===== config.mk =====
export PLATFORM = ihp-sg13g2
export DESIGN_NAME = muldiv_unit
export DESIGN_NICKNAME = d
export VERILOG_FILES = /design/src/rtl/muldiv_unit.sv
export SDC_FILE = /design/constraint.sdc
export NUM_CORES = 1
export LEC_CHECK = 0
export ABC_CLOCK_PERIOD_IN_PS = 4300
export BUFFER_PORTS_ARGS = -buffer_cell sg13g2_buf_2
export CAP_MARGIN = 20
export CELL_PAD_IN_SITES_DETAIL_PLACEMENT = 0
export CELL_PAD_IN_SITES_GLOBAL_PLACEMENT = 1
export CORE_MARGIN = 20
export CORE_UTILIZATION = 47
export DETAILED_ROUTE_END_ITERATION = 8
export PLACE_DENSITY_LB_ADDON = 0.05
export SLEW_MARGIN = 20
export SYNTH_ARGS = -nofsm -noshare
export SYNTH_HDL_FRONTEND = slang
export SYNTH_SLANG_ARGS = --single-unit

===== constraint.sdc =====
create_clock -name i_clk -period 4.3 [get_ports i_clk]
set_input_delay 0 -clock i_clk [delete_from_list [all_inputs] [get_ports i_clk]]
set_output_delay 0 -clock i_clk [all_outputs]
set_load 0.01 [all_outputs]

===== src/rtl/muldiv_unit.sv =====
// muldiv_unit: iterative RV32M multiply/divide unit.
// Shift-add multiply and restoring divide on magnitudes, 32 iterations,
// with sign fix-up and special cases applied in FINISH.
// Build option: MULDIV_DIV_EN includes the divider datapath; without it,
// funct3[2]=1 ops skip CALC and write back 0.
//
// state    | meaning
// ---------+--------------------------------------------------------
// S_IDLE   | waiting for start; latches op, rd and operand magnitudes
// S_CALC   | one multiply or divide iteration per cycle, 32 in total
// S_FINISH | sign correction, result registered, done pulsed
module muldiv_unit #(
   parameter int XLEN = 32
) (
   input  logic            i_clk,
   input  logic            i_rst_n,
   input  logic            i_start,
   input  logic [2:0]      i_funct3,
   input  logic [XLEN-1:0] i_rs1_val,
   input  logic [XLEN-1:0] i_rs2_val,
   input  logic [4:0]      i_rd_addr,
   output logic            o_busy,
   output logic            o_done,
   output logic            o_wb_we,
   output logic [4:0]      o_wb_addr,
   output logic [XLEN-1:0] o_wb_data
);

   typedef enum logic [1:0] {S_IDLE, S_CALC, S_FINISH} state_t;

   localparam logic [2:0] F_MULH   = 3'b001;
   localparam logic [2:0] F_MULHSU = 3'b010;
   localparam logic [2:0] F_DIV    = 3'b100;
   localparam logic [2:0] F_REM    = 3'b110;

   state_t            r_state;
   logic [5:0]        r_cnt;
   logic [2:0]        r_op;
   logic [4:0]        r_rd;
   logic              r_neg;
   logic [XLEN-1:0]   r_hi;
   logic [XLEN-1:0]   r_lo;
   logic [XLEN-1:0]   r_b;

   logic              w_a_signed;
   logic              w_b_signed;
   logic              w_a_neg;
   logic              w_b_neg;
   logic              w_res_neg;
   logic [XLEN-1:0]   w_a_mag;
   logic [XLEN-1:0]   w_b_mag;
   logic [XLEN:0]     w_mul_sum;
   logic [2*XLEN-1:0] w_prod;
   logic [2*XLEN-1:0] w_prod_fix;
   logic [XLEN-1:0]   w_mul_res;
   logic [XLEN-1:0]   w_div_res;
   logic [XLEN-1:0]   w_result;

   // Operand decode at acceptance: which sources are signed, their magnitudes
   // and the sign the final result must carry (REM follows the dividend).
   assign w_a_signed = (i_funct3 == F_MULH) || (i_funct3 == F_MULHSU) ||
                       (i_funct3 == F_DIV)  || (i_funct3 == F_REM);
   assign w_b_signed = (i_funct3 == F_MULH) || (i_funct3 == F_DIV) || (i_funct3 == F_REM);
   assign w_a_neg    = w_a_signed & i_rs1_val[XLEN-1];
   assign w_b_neg    = w_b_signed & i_rs2_val[XLEN-1];
   assign w_a_mag    = w_a_neg ? (~i_rs1_val + 1'b1) : i_rs1_val;
   assign w_b_mag    = w_b_neg ? (~i_rs2_val + 1'b1) : i_rs2_val;
   assign w_res_neg  = (i_funct3 == F_REM) ? w_a_neg : (w_a_neg ^ w_b_neg);

   // Multiply step: {r_hi,r_lo} is the running product with the multiplier
   // shifting out of r_lo; the carry of the add re-enters at the top.
   assign w_mul_sum  = {1'b0, r_hi} + (r_lo[0] ? {1'b0, r_b} : '0);

   assign w_prod     = {r_hi, r_lo};
   assign w_prod_fix = r_neg ? (~w_prod + 1'b1) : w_prod;
   assign w_mul_res  = (r_op[1:0] == 2'b00) ? w_prod_fix[XLEN-1:0] : w_prod_fix[2*XLEN-1:XLEN];

`ifdef MULDIV_DIV_EN
   logic              r_div0;
   logic [XLEN:0]     w_div_shift;
   logic [XLEN:0]     w_div_diff;
   logic [XLEN-1:0]   w_quo_fix;
   logic [XLEN-1:0]   w_rem_fix;

   // Restoring divide: r_hi is the partial remainder, r_lo shifts the
   // dividend out and the quotient in. Divide-by-zero naturally leaves the
   // dividend magnitude in r_hi, and 0x80000000/-1 naturally yields the
   // wrapped quotient with a zero remainder; only the quotient of a zero
   // divisor needs overriding.
   assign w_div_shift = {r_hi, r_lo[XLEN-1]};
   assign w_div_diff  = w_div_shift - {1'b0, r_b};
   assign w_quo_fix   = r_neg ? (~r_lo + 1'b1) : r_lo;
   assign w_rem_fix   = r_neg ? (~r_hi + 1'b1) : r_hi;
   assign w_div_res   = r_op[1] ? w_rem_fix : (r_div0 ? '1 : w_quo_fix);
`else
   assign w_div_res   = '0;
`endif

   assign w_result = r_op[2] ? w_div_res : w_mul_res;

   // Control FSM with the iteration datapath and registered write-back outputs.
   always_ff @(posedge i_clk or negedge i_rst_n) begin
      if (!i_rst_n) begin
         r_state   <= S_IDLE;
         r_cnt     <= '0;
         r_op      <= '0;
         r_rd      <= '0;
         r_neg     <= 1'b0;
         r_hi      <= '0;
         r_lo      <= '0;
         r_b       <= '0;
`ifdef MULDIV_DIV_EN
         r_div0    <= 1'b0;
`endif
         o_busy    <= 1'b0;
         o_done    <= 1'b0;
         o_wb_we   <= 1'b0;
         o_wb_addr <= '0;
         o_wb_data <= '0;
      end else begin
         case (r_state)
            S_IDLE: begin
               o_done  <= 1'b0;
               o_wb_we <= 1'b0;
               o_busy  <= i_start;
               if (i_start) begin
                  r_op  <= i_funct3;
                  r_rd  <= i_rd_addr;
                  r_neg <= w_res_neg;
                  r_hi  <= '0;
                  r_lo  <= w_a_mag;
                  r_b   <= w_b_mag;
                  r_cnt <= '0;
`ifdef MULDIV_DIV_EN
                  r_div0  <= (i_rs2_val == '0);
                  r_state <= S_CALC;
`else
                  r_state <= i_funct3[2] ? S_FINISH : S_CALC;
`endif
               end
            end
            S_CALC: begin
               r_cnt <= r_cnt + 6'd1;
`ifdef MULDIV_DIV_EN
               if (r_op[2]) begin
                  if (!w_div_diff[XLEN]) begin
                     r_hi <= w_div_diff[XLEN-1:0];
                     r_lo <= {r_lo[XLEN-2:0], 1'b1};
                  end else begin
                     r_hi <= w_div_shift[XLEN-1:0];
                     r_lo <= {r_lo[XLEN-2:0], 1'b0};
                  end
               end else begin
                  {r_hi, r_lo} <= {w_mul_sum, r_lo[XLEN-1:1]};
               end
`else
               {r_hi, r_lo} <= {w_mul_sum, r_lo[XLEN-1:1]};
`endif
               if (r_cnt == 6'(XLEN - 1)) begin
                  r_state <= S_FINISH;
               end
            end
            S_FINISH: begin
               o_wb_data <= w_result;
               o_wb_addr <= r_rd;
               o_wb_we   <= (r_rd != 5'd0);
               o_done    <= 1'b1;
               r_state   <= S_IDLE;
            end
            default: begin
               r_state <= S_IDLE;
            end
         endcase
      end
   end

endmodule


Word-level counts from Yosys, hierarchy flattened --
Index checks and enable logic that the tools add are counted.
Storage, ports and cells: bits of input ports 75, flip-flop bits (word level) 153, logic and storage cells 65, output and inout port bits 40
Cells by class: eq/ne operators 9, multiplexer cells 19, bitwise operators 6, add/subtract/negate cells 5, reductions and logical operators 13
Operators by type and width (count):
- two-way mux 32 bit | 7
- one-hot mux 32 bit (2 select lines) | 2
- adder 32 x 1 -> 32 bit (second input constant) | 2
- adder 64 x 1 -> 64 bit (second input constant) | 1
- two-way mux 64 bit | 1
- NOT 32 bit | 2
- NOT 64 bit | 1
- adder 32 x 32 -> 33 bit | 1
- one-hot mux 6 bit (2 select lines) | 1
- adder 6 x 1 -> 6 bit (second input constant) | 1
- equality test 3 bit (second input constant) | 2
- equality test 6 x 5 -> 1 bit (second input constant) | 1
- two-way mux 2 bit | 3
- two-way mux 6 bit | 1
- AND reduction 2 bit | 3
- logical OR 1 bit | 5
- nonzero test 5 bit | 1
- logical NOT 2 bit | 2
- inequality test 2 bit (second input constant) | 2
- one-hot mux 1 bit (2 select lines) | 2
- one-hot mux 2 bit (2 select lines) | 1
- nonzero test 2 bit | 2
- equality test 3 x 1 -> 1 bit (second input constant) | 1
- equality test 3 x 2 -> 1 bit (second input constant) | 1
- other kinds (5) | 6

Longest topological paths before layout --
Gate-level depths: netlist of the first run.
word-level depth 8, mapped depth 21, gate-level depth less buffers 17

Worst setup path after synthesis of the first run --
Ideal clock, no wire load.
path type register to register, start register r_lo[0], end register o_wb_data[30], period minus slack after synthesis 2.997 ns, data required time 4.181 ns, cell stages (with the launch flop) 22, data arrival time 2.878 ns, buffers on the path 4, library setup time 0.119 ns, path slack 1.303 ns, cells stage by stage dfrbpq_1 buf_8 or3_1 buf_4 nor4_2 nand4_1 nor4_2 nand4_1 or4_1 nand2b_1 or3_1 or3_1 buf_4 nand2b_1 nand3b_1 buf_4 or4_1 nand2b_2 o21ai_1 xor2_1 a21oi_1 a21o_1
Between the ends: cells in the longest elaborated chain, start to end 5
Ends and longest elaborated chain:
- start: declaration | line 42 | logic [XLEN-1:0] r_lo;
- start signal: assignment | line 131 | r_lo <= w_a_mag;
- start signal: assignment | line 157 | {r_hi, r_lo} <= {w_mul_sum, r_lo[XLEN-1:1]};
- NOT 64 bit | line 75 | assign w_prod_fix = r_neg ? (~w_prod + 1'b1) : w_prod;
- adder 64 x 1 -> 64 bit | line 75
- two-way mux 64 bit | line 75
- two-way mux 32 bit | line 76 | assign w_mul_res = (r_op[1:0] == 2'b00) ? w_prod_fix[XLEN-1:0] : w_prod_fix[2*XLEN-1:XLEN];
- two-way mux 32 bit | line 99 | assign w_result = r_op[2] ? w_div_res : w_mul_res;
- end signal: assignment | line 164 | o_wb_data <= w_result;
- end: declaration | line 26 | output logic [XLEN-1:0] o_wb_data
Every way passes these cells. A chain may end at the register's enable or synchronous reset.

Worst setup path after layout of the first run --
Same ends and word-level chain as after synthesis.

==> summary.md, run 1 <==
| Metric | Value |
|---|---|
| Vias in the first global route | 10,900 |
| Height of the die | 248 µm |
| Htree depth | 5 |
| R2r setup slk | 0.71 ns |
| Commonest non-fill, non-tap cell in the layout | o21ai_1 |
| Fin Hold WS | 0.0264 ns |
| Wire length per cell | 27.3 µm |
| Std cell rows | 54 |
| Detail Route Antenna Nets | 0 |
| HPWL after DPL | 37.0 mm |
| # port buffers | 114 |
| Hold buffers post-CTS | 81 |
| Fin Setup TNS | 0 ns |
| Leakage power | 1280 nW |
| Cell Int Power | 5.21 mW |
| Sequential element share of the synthesized area | 36.8% |
| Setup violators final | 0 |
| Vias/cell | 6.17 |
| Worst-Margin Slew | 0.653 ns |
| CTS root buf | buf_8 |
| Worst slew margin | 74.0% |
| Failing checks | fanout limit |
| Detailed-route DRC error count | 0 |
| Mean post-synth cell area | 13.6 µm² |
| Cell Area, Placed | 0.0213 mm² |
| Fin. max-slew vios | 0 |
| Clock share of power | 20.4% |
| Vias post-DR | 10,700 |
| Share of cells above drive strength 1 | 9.59% |
| Worst hold path type | primary input to flip-flop |
| Critical path, cell by cell | or3_1 -> nor4_2 -> nand4_1 -> nor4_2 -> nand4_1 -> or4_1 -> nand2b_1 -> or3_1 -> or3_1 -> nand2b_1 -> nand3b_1 -> or4_1 -> nand2b_2 -> o21ai_1 -> xor2_1 -> a21oi_1 -> a21o_1 |
| Area share of the largest cell type after synthesis | 36.8% |
| Top cells by area, synth | dfrbpq_1 (37%), o21ai_1 (11%), xnor2_1 (8.0%) |
| Clock Path Buffers | 3 |
| Min-delay src | i_rs1_val[11] |
| Die area | 0.0615 mm² |
| Fin crit share | 83.5% |
| Crit path launch type | flip-flop |
| Max incr delay on CP | 0.30 ns |
| Max_cap viols | 0 |
| Number of synthesized register bits | 153 |
| Iter 0 DRT Violations | 467 |
| Total wire length | 47.5 mm |
| Worst setup path class | flip-flop to flip-flop |
| Worst path slowest cell | nand3b_1 |
| Core ar. | 0.0424 mm² |
| Cts bufs inserted | 49 |
| CTS clk-pin slew, worst paths | 0.03 ns |
| Cell area after synthesis | 0.0204 mm² |
| Outcome | finished, violations left |
| Grt total ovfl | 0 |
| Routability cong. | 0.509 |
| CP arrival | 3.84 ns |
| Nets | 1,811 |
| First-pass GRT wire length | 73.4 mm |
| CTS tree | done |
| PwrDens | 329 mW/mm² |
| Tap Cells | 0 |
| Cells after Synth | 1,500 |
| Final hold violations | 0 |
| Most frequent cells in the layout | o21ai_1 (246), nand2_1 (211), dfrbpq_1 (153) |
| Tmin final | 3.59 ns |
| Critical Path End Type | flip-flop |
| Yosys warning total | 1 |
| Gr usage total | 10.1% |
| Worst Reg-to-Reg Cells | 17 |
| Initial Utilization | 48.0% |
| Synth Flop Type | dfrbpq_1 |
| Peak Freq | 0.279 GHz |
| Sw Ratio | 34.3% |
| Die width | 248 µm |
| RSZ-0062 raised after global routing | false |
| Data required, critical path | 4.55 ns |
| Utilization after layout | 56.9% |
| Skew-Pair Late Insertion Delay | 0.37 ns |
| Max-fanout violation count | 1 |
| RR Endpoint | o_wb_data[30] |
| Synth area leader | dfrbpq_1 |
| Comb pwr share | 38.1% |
| Clk_skew | 0.00690 ns |
| Initial antenna violation count | 0 |
| Worst-path maximum fanout | 8 |
| TritonCTS sink count | 153 |
| Filler cells | 2,418 |
| Hold EP | r_lo[11] |
| I/O pin total | 115 |
| Postcts setup bufs | 0 |
| Syn_nets | 1,575 |
| Diodes inserted | 0 |
| Seq pwr share | 41.4% |
| Design area | 0.0241 mm² |
| Switching power | 2.72 mW |
| DR pass1 iterations | 4 |
| Critical path's most frequent cell | or3_1 |
| Worst IR drop on VDD | 5.02 mV |
| Hold path depth | 5 |
| Post-cts repair resize count | 0 |
| Pin count of the biggest net entering global routing | 17 |
| Post-synth cell types | 32 |
| Synth-to-layout area growth | 18.6% |
| Reg-to-reg startpoint | r_lo[0] |
| Crit path launch | r_lo[0] |
[stage by stage]
step / cells / power, mW / worst slack [ns]
finish: 1741 / 7.93 / 0.711
detailed placement: 1604 / 6.26 / 0.781
floorplan: 1500 / 5.40 / 1.30
global placement: 1604 / 6.23 / 0.844
CTS: 1741 / 7.95 / 0.710
global route: 1741 / 8.45 / 0.332
[layer usage]
metal	share of wire (%)	global-route usage, %	wire (µm)	vias to the layer above
Metal4	1.9	0.0923	914	2
Metal2	53	24.8	25000	4926
Metal1	-	-	-	5640
Metal3	45	16.4	21500	177
Metal5	0.048	0	23	-
[critical path, delay by kind of cell, from the launching register on]
kind | cells | cell delay (ns)
xor+xnor | 1 | 0.13
compound gates | 3 | 0.32
simple gates | 13 | 2.78
flops | 1 | 0.23
[synth_stat cells, types with 10 or more instances]
cell	number
inv_1	68
or3_1	11
nand4_1	16
and3_1	10
nor2b_1	14
buf_1	139
a221oi_1	17
nand3_1	32
nor2_1	90
a21o_1	12
nor4_1	17
a21oi_1	70
nand2_1	211
o21ai_1	246
and2_1	19
xor2_1	73
xnor2_1	112
nor3_1	24
or2_1	26
dfrbpq_1	153
a22oi_1	54
mux2_1	18
nand2b_1	41
[power by group through the flow]
stage | Clock [mW] | Combinational, mW | Sequential, mW
final | 1.62 | 3.03 | 3.29
after detailed placement | 0 | 2.95 | 3.31
after global placement | 0 | 2.94 | 3.30
after global routing | 1.70 | 3.38 | 3.36
after floorplan | 0 | 2.39 | 3.01
after CTS | 1.64 | 3.02 | 3.29
[logic make-up after synthesis]
family / Yosys count / share of synthesized area (%)
AND/OR/NAND/NOR: 530 / 22.1
AO/OA/AOI/OAI: 399 / 18.9
buffers and inverters: 215 / 7.31
multiplexers: 18 / 1.61
flip-flops: 153 / 36.8
XOR/XNOR: 185 / 13.2
[worst max path at each step]
stage          slack, ns            end
2_1_floorplan       1.30  o_wb_data[30]
3_3_place_gp        0.84  o_wb_data[30]
4_1_cts             0.71        r_b[30]
6_report            0.71  o_wb_data[30]
5_1_grt             0.33        r_b[30]
3_5_place_dp        0.78  o_wb_data[30]
[final cells by class]
class | count | area, µm² | share of cell area (%)
Timing Repair Buffer | 332 | 3350 | 13.9
Clock buffer | 49 | 1500 | 6.23
Sequential cell | 153 | 7500 | 31.1
Inverter | 68 | 370 | 1.53
Multi-Input combinational cell | 1132 | 11400 | 47.1
Clock inverter | 7 | 38.1 | 0.158
[state kept, by name (all words and copies together), names as in the netlist, 3 cells and up]
name,cells
o_wb_addr,5
r_hi,32
r_op,3
r_lo,32
r_b,32
r_rd,5
o_wb_data,32
r_cnt,6
No activity file was read; power rests on OpenSTA's default activity.
==> run 2, diff against run 1 <==
--- a/config.mk
+++ b/config.mk
@@ -5,13 +5,14 @@
 export SDC_FILE = /design/constraint.sdc
 export NUM_CORES = 1
 export LEC_CHECK = 0
-export ABC_CLOCK_PERIOD_IN_PS = 4300
+export ABC_AREA = 1
+export ABC_CLOCK_PERIOD_IN_PS = 3300
 export BUFFER_PORTS_ARGS = -buffer_cell sg13g2_buf_2
 export CAP_MARGIN = 20
 export CELL_PAD_IN_SITES_DETAIL_PLACEMENT = 0
 export CELL_PAD_IN_SITES_GLOBAL_PLACEMENT = 1
 export CORE_MARGIN = 20
-export CORE_UTILIZATION = 47
+export CORE_UTILIZATION = 42
 export DETAILED_ROUTE_END_ITERATION = 8
 export PLACE_DENSITY_LB_ADDON = 0.05
 export SLEW_MARGIN = 20
==> constraint.sdc (replaced) <==
create_clock -name i_clk -period 3.3 [get_ports i_clk]
set_input_delay 0 -clock i_clk [delete_from_list [all_inputs] [get_ports i_clk]]
set_output_delay 0 -clock i_clk [all_outputs]
set_load 0.01 [all_outputs]
==> run 2 against run 1 <==
Against the previous run:
- the run ends with fanout limit, setup timing unresolved
- global-route usage shrank 1.1 points
- total power is 25% higher
- critical endpoint is now o_wb_data[26]
- die area increased by 1.7%
- setup slack got worse by 0.73 ns
- sequential share of layout area up 0.61 points
- synthesized area is 8.8% lower
==> summary.md, run 2 <==
| Metric | Value |
|---|---|
| Vias post-DR | 10,500 |
| Die area | 0.0626 mm² |
| Outcome | finished, violations left |
| Seq pwr share | 40.5% |
| Fin crit share | 100% |
| Worst setup path class | flip-flop to flip-flop |
| Synth-to-layout area growth | 27.5% |
| Total power draw | 9.88 mW |
| Cts bufs inserted | 49 |
| Final hold violations | 0 |
| Max_cap viols | 0 |
| Synth Flop Type | dfrbpq_1 |
| R2r setup slk | -0.02 ns |
| Worst path slowest cell | dfrbpq_2 |
| Cells after Synth | 1,444 |
| Initial antenna violation count | 0 |
| Detail Route Antenna Nets | 0 |
| PwrDens | 418 mW/mm² |
| Mean post-synth cell area | 12.9 µm² |
| Routability cong. | 0.494 |
| CP bufs+invs | 4 |
| Post-synth top cells | o21ai_1 (229), inv_1 (185), a21oi_1 (177) |
| CTS clk-pin slew, worst paths | 0.03 ns |
| Switching power | 3.39 mW |
| CP arrival | 3.56 ns |
| Critical path's most frequent cell | nor2_2 |
| # port buffers | 114 |
| Initial Utilization | 43.4% |
| Worst Slack Setup Final | -0.0164 ns |
| Htree depth | 5 |
| Worst-path maximum fanout | 4 |
| CTS tree | done |
| Skew-Pair Late Insertion Delay | 0.37 ns |
| Synth area leader | dfrbpq_1 |
| Die width | 250 µm |
| Share of cells above drive strength 1 | 12.7% |
| Nets | 1,894 |
| Iter 0 DRT Violations | 431 |
| Height of the die | 250 µm |
| TritonCTS sink count | 153 |
| Clock share of power | 21.2% |
| Utilization after layout | 55.3% |
| Family with the most delay on the worst path | simple AND/OR/NAND/NOR gates |
| Finished Layout Cells | 1,824 |
| HPWL after DPL | 33.3 mm |
| Sw Ratio | 34.3% |
| Min-delay src | i_start |
| Peak Freq | 0.302 GHz |
| First-pass GRT wire length | 66.9 mm |
| Vias in the first global route | 10,800 |
| Wire length per cell | 23.7 µm |
| Failing checks | fanout limit, setup timing |
| Data required, critical path | 3.55 ns |
| Core ar. | 0.0428 mm² |
| Max-fanout violation count | 1 |
| RR Endpoint | o_wb_data[26] |
| Design area | 0.0237 mm² |
| Clk_skew | 0.00748 ns |
| Hold path depth | 4 |
| Area share of the largest cell type after synthesis | 40.4% |
| RSZ-0062 raised after global routing | true |
| Commonest non-fill, non-tap cell in the layout | o21ai_1 |
| Fin Setup TNS | -0.0164 ns |
| Std cell rows | 54 |
| Max incr delay on CP | 0.19 ns |
| Worst-Margin Slew | 0.452 ns |
| Tap Cells | 0 |
| Number of synthesized register bits | 153 |
| CTS root buf | buf_8 |
| Placed insts | 1,616 |
| Worst slew margin | 82.0% |
| Setup violators final | 1 |
| Crit path launch type | flip-flop |
| Cell area after synthesis | 0.0186 mm² |
| Yosys warning total | 1 |
| Vias/cell | 5.73 |
| DR pass1 iterations | 4 |
| Sequential element share of the synthesized area | 40.4% |
| Detailed-route DRC error count | 0 |
| Clock Path Buffers | 3 |
| Reg-to-reg startpoint | r_lo[1] |
| Syn_nets | 1,519 |
| Total wire length | 43.2 mm |
| Gr usage total | 9.04% |
| Post-synth cell types | 29 |
| Count leader, synth | o21ai_1 |
| Cell Area, Placed | 0.0200 mm² |
| Worst IR drop on VDD | 20.2 mV |
| Top cells by area, synth | dfrbpq_1 (40%), o21ai_1 (11%), a21oi_1 (8.7%) |
| Leakage power | 1320 nW |
| Pin count of the biggest net entering global routing | 17 |
| Comb pwr share | 38.3% |
| Hold EP | o_busy |
| I/O pin total | 115 |
| Fin. max-slew vios | 0 |
| Diodes inserted | 0 |
| Tmin final | 3.32 ns |
| Worst Reg-to-Reg Cells | 35 |
| Cell Int Power | 6.49 mW |
| Grt total ovfl | 0 |
| Worst hold path type | primary input to flip-flop |
| Most frequent cells in the layout | o21ai_1 (229), inv_1 (191), buf_1 (177) |
| Critical Path End Type | flip-flop |
==> run 2: cell families after synthesis <==
family,share of synthesized area [%]
multiplexers,0.195
XOR/XNOR,6.10
buffers and inverters,8.51
AO/OA/AOI/OAI,21.0
flip-flops,40.4
AND/OR/NAND/NOR,23.8
==> run 2: worst max-delay path by stage <==
stage          startpoint             to  slack, ns  cells past startpoint
3_5_place_dp      r_lo[1]  o_wb_data[26]      -0.06                     34
3_3_place_gp      r_lo[1]  o_wb_data[26]      0.002                     34
2_1_floorplan     r_lo[1]  o_wb_data[31]       0.36                     34
4_1_cts           r_lo[1]  o_wb_data[26]      0.004                     34
6_report          r_lo[1]  o_wb_data[26]      -0.02                     35
5_1_grt           r_lo[1]  o_wb_data[30]      -0.32                     34
==> run 2: what timing repair did <==
| action | 4_1_cts | 5_1_grt |
|---|---|---|
| hold buffers | 90 | 0 |
| setup buffers | 44 | 25 |
| setup endpoints to repair | 8 | 38 |
| pin swaps | 10 | 28 |
| hold endpoints to repair | 76 | 0 |
| gates cloned | 0 | 0 |
| resized for setup | 1 | 38 |
==> run 2: routing by layer <==
metal	wire [µm]	vias up	GRT usage (%)	share of wire, %
Metal5	2	-	0	0.0046
Metal4	800	2	0.252	1.9
Metal3	20800	137	15.8	48
Metal2	21700	4689	20.6	50
Metal1	-	5625	-	-
==> run 2: worst min-delay path, cell delays in order <==
cell and delay [ns]:
buf_2 0.06, nand2_1 0.05, buf_1 0.19, o21ai_1 0.07
==> run 2: per-stage QoR <==
step | worst slack (ns) | hold slack [ns]
floorplan | 0.355 | 0.0970
global placement | 0.00208 | 0.185
detailed placement | -0.0569 | 0.183
CTS | 0.00432 | 0.0196
global route | -0.316 | 0.0449
finish | -0.0164 | 0.0397
==> run 2: layout make-up <==
type,count,area [µm²]
clock inverter,7,38.1
clock buffer,49,1500
inverter,192,1060
fill,2523,19100
sequential,153,7500
multi-input combinational,1028,9620
timing repair buffer,395,3940
==> run 2: power groups by stage <==
| stage | clock [mW] | sequential [mW] | combinational (mW) |
|---|---|---|---|
| 2_1_floorplan | 0 | 3.92 | 2.57 |
| 3_3_place_gp | 0 | 4.03 | 3.61 |
| 3_5_place_dp | 0 | 4.03 | 3.62 |
| 4_1_cts | 2.11 | 4.01 | 3.73 |
| 5_1_grt | 2.20 | 4.08 | 4.29 |
| 6_report | 2.10 | 4.00 | 3.78 |
==> run 3, diff against run 2 <==
--- a/config.mk
+++ b/config.mk
@@ -9,10 +9,10 @@
 export ABC_CLOCK_PERIOD_IN_PS = 3300
 export BUFFER_PORTS_ARGS = -buffer_cell sg13g2_buf_2
 export CAP_MARGIN = 20
-export CELL_PAD_IN_SITES_DETAIL_PLACEMENT = 0
-export CELL_PAD_IN_SITES_GLOBAL_PLACEMENT = 1
+export CELL_PAD_IN_SITES_DETAIL_PLACEMENT = 1
+export CELL_PAD_IN_SITES_GLOBAL_PLACEMENT = 2
 export CORE_MARGIN = 20
-export CORE_UTILIZATION = 42
+export CORE_UTILIZATION = 34
 export DETAILED_ROUTE_END_ITERATION = 8
 export PLACE_DENSITY_LB_ADDON = 0.05
 export SLEW_MARGIN = 20
==> run 3 against run 2 <==
Against the previous run:
- the flow still finishes with violations (fanout limit, setup timing)
- largest power group is now combinational logic
- critical path depth is 4 higher
- total power is 3.4% higher
- highest routed layer unchanged
- clock skew is 0.0060 ns higher
- fmax is 6.7% lower
- largest cell class unchanged
- design area is 3.2% higher
==> summary.md, run 3 (same netlist as run 2, synthesis figures left out) <==
| Metric | Value |
|---|---|
| CP arrival | 3.82 ns |
| Synth-to-layout area growth | 31.6% |
| Max_cap viols | 0 |
| Share of cells above drive strength 1 | 12.3% |
| RSZ-0062 raised after global routing | true |
| Fin crit share | 108% |
| Htree depth | 5 |
| Total wire length | 51.5 mm |
| Filler cells | 3,920 |
| Worst-path maximum fanout | 4 |
| Hold EP | r_b[5] |
| Critical path's most frequent cell | nor2_2 |
| Grt total ovfl | 0 |
| Tap Cells | 0 |
| Hold path depth | 7 |
| Nets | 1,996 |
| Vias in the first global route | 11,900 |
| Failing checks | fanout limit, setup timing |
| Critical Path End Type | flip-flop |
| PwrDens | 418 mW/mm² |
| TritonCTS sink count | 153 |
| Core ar. | 0.0538 mm² |
| Worst Slack Setup Final | -0.253 ns |
| Reg-to-reg startpoint | r_lo[0] |
| Data required, critical path | 3.57 ns |
| Leakage power | 1800 nW |
| Worst Reg-to-Reg Cells | 39 |
| Min-delay src | i_rs2_val[3] |
| Total power draw | 10.2 mW |
| Detail Route Antenna Nets | 0 |
| Height of the die | 274 µm |
| Initial antenna violation count | 0 |
| Worst hold path type | primary input to flip-flop |
| Diodes inserted | 0 |
| Worst IR drop on VDD | 6.43 mV |
| HPWL after DPL | 37.5 mm |
| # port buffers | 114 |
| First-pass GRT wire length | 79.8 mm |
| Detailed-route DRC error count | 0 |
| Most frequent cells in the layout | buf_1 (281), o21ai_1 (229), inv_1 (190) |
| Gr usage total | 9.01% |
| Max incr delay on CP | 0.19 ns |
| Fin Setup TNS | -3.64 ns |
| RR Endpoint | o_wb_data[15] |
| Vias/cell | 5.76 |
| Cts bufs inserted | 49 |
| Skew-Pair Late Insertion Delay | 0.39 ns |
| Crit path launch type | flip-flop |
| R2r setup slk | -0.25 ns |
| Die area | 0.0749 mm² |
| Vias post-DR | 11,100 |
| Peak Freq | 0.281 GHz |
| Worst path slowest cell | dfrbpq_2 |
| Clk_skew | 0.0135 ns |
| Worst setup path class | flip-flop to flip-flop |
| Wire length per cell | 26.7 µm |
| Commonest non-fill, non-tap cell in the layout | buf_1 |
| CTS clk-pin slew, worst paths | 0.03 ns |
| CTS tree | done |
| Worst slew margin | 72.1% |
| Tmin final | 3.55 ns |
| Std cell rows | 61 |
| DR pass1 iterations | 5 |
| Routability cong. | 0.513 |
| Iter 0 DRT Violations | 395 |
| Die width | 274 µm |
| Cell Area, Placed | 0.0202 mm² |
| Design area | 0.0244 mm² |
| Fin. max-slew vios | 0 |
| Initial Utilization | 34.5% |
| I/O pin total | 115 |
| Clock Path Buffers | 3 |
| Setup violators final | 22 |
| Pin count of the biggest net entering global routing | 17 |
| Final hold violations | 0 |
| CTS root buf | buf_8 |
| Worst-Margin Slew | 0.699 ns |
| Outcome | finished, violations left |
| Utilization after layout | 45.4% |
| Max-fanout violation count | 1 |
## run 3: through the flow
step | setup slack, ns | hold slack (ns) | instances
6_report | -0.253 | 0.0519 | 1926
5_1_grt | -0.510 | 0.0927 | 1926
4_1_cts | -0.0489 | 0.00365 | 1922
3_5_place_dp | -0.110 | 0.183 | 1639
3_3_place_gp | 0.00513 | 0.181 | 1639
2_1_floorplan | 0.355 | 0.0970 | 1444
## run 3: worst max-delay path, delay by kind of cell, from the launching register on
family	cells	cell delay (ns)
flops	1	0.19
buf+inv	10	0.76
compound gates	5	0.41
simple gates	24	2.09
## run 3: final cells by class
type	count	area, µm²	share of cell area, %
Multi-Input combinational cell	1028	9640	39.5
Sequential cell	153	7500	30.7
Timing Repair Buffer	497	4680	19.1
Clock buffer	49	1500	6.16
Inverter	192	1070	4.36
Clock inverter	7	38.1	0.156
## run 3: worst max path at each step
stage	start	end	slack, ns	cells after the start
after floorplan	r_lo[1]	o_wb_data[31]	0.36	34
after global placement	r_lo[1]	o_wb_data[23]	0.005	33
after detailed placement	r_lo[1]	o_wb_data[23]	-0.11	33
after CTS	r_lo[1]	o_wb_data[11]	-0.05	47
after global routing	r_lo[1]	o_wb_data[29]	-0.51	39
final	r_lo[0]	o_wb_data[15]	-0.25	39
## run 3: routing by layer
layer	part of all wire [%]	wire length, µm	track usage [%]	vias to the layer above
Metal2	51	26300	21.1	5109
Metal1	-	-	-	5837
Metal5	0.0039	2	0	-
Metal4	2.5	1300	0.371	2
Metal3	46	23900	15.2	146
## run 3: power breakdown
group / switching [mW] / total [mW] / internal (mW)
registers: 0.369 / 4.02 / 3.65
clock network: 0.689 / 2.14 / 1.44
logic: 2.57 / 4.06 / 1.49
## run 3: repair_timing
action / in CTS / in global routing
pin swaps: 13 / 28
setup endpoints to repair: 15 / 46
endpoints found under the hold margin: 79 / 0
gates resized for setup: 3 / 41
setup buffers: 138 / 44
hold buffers: 89 / 0
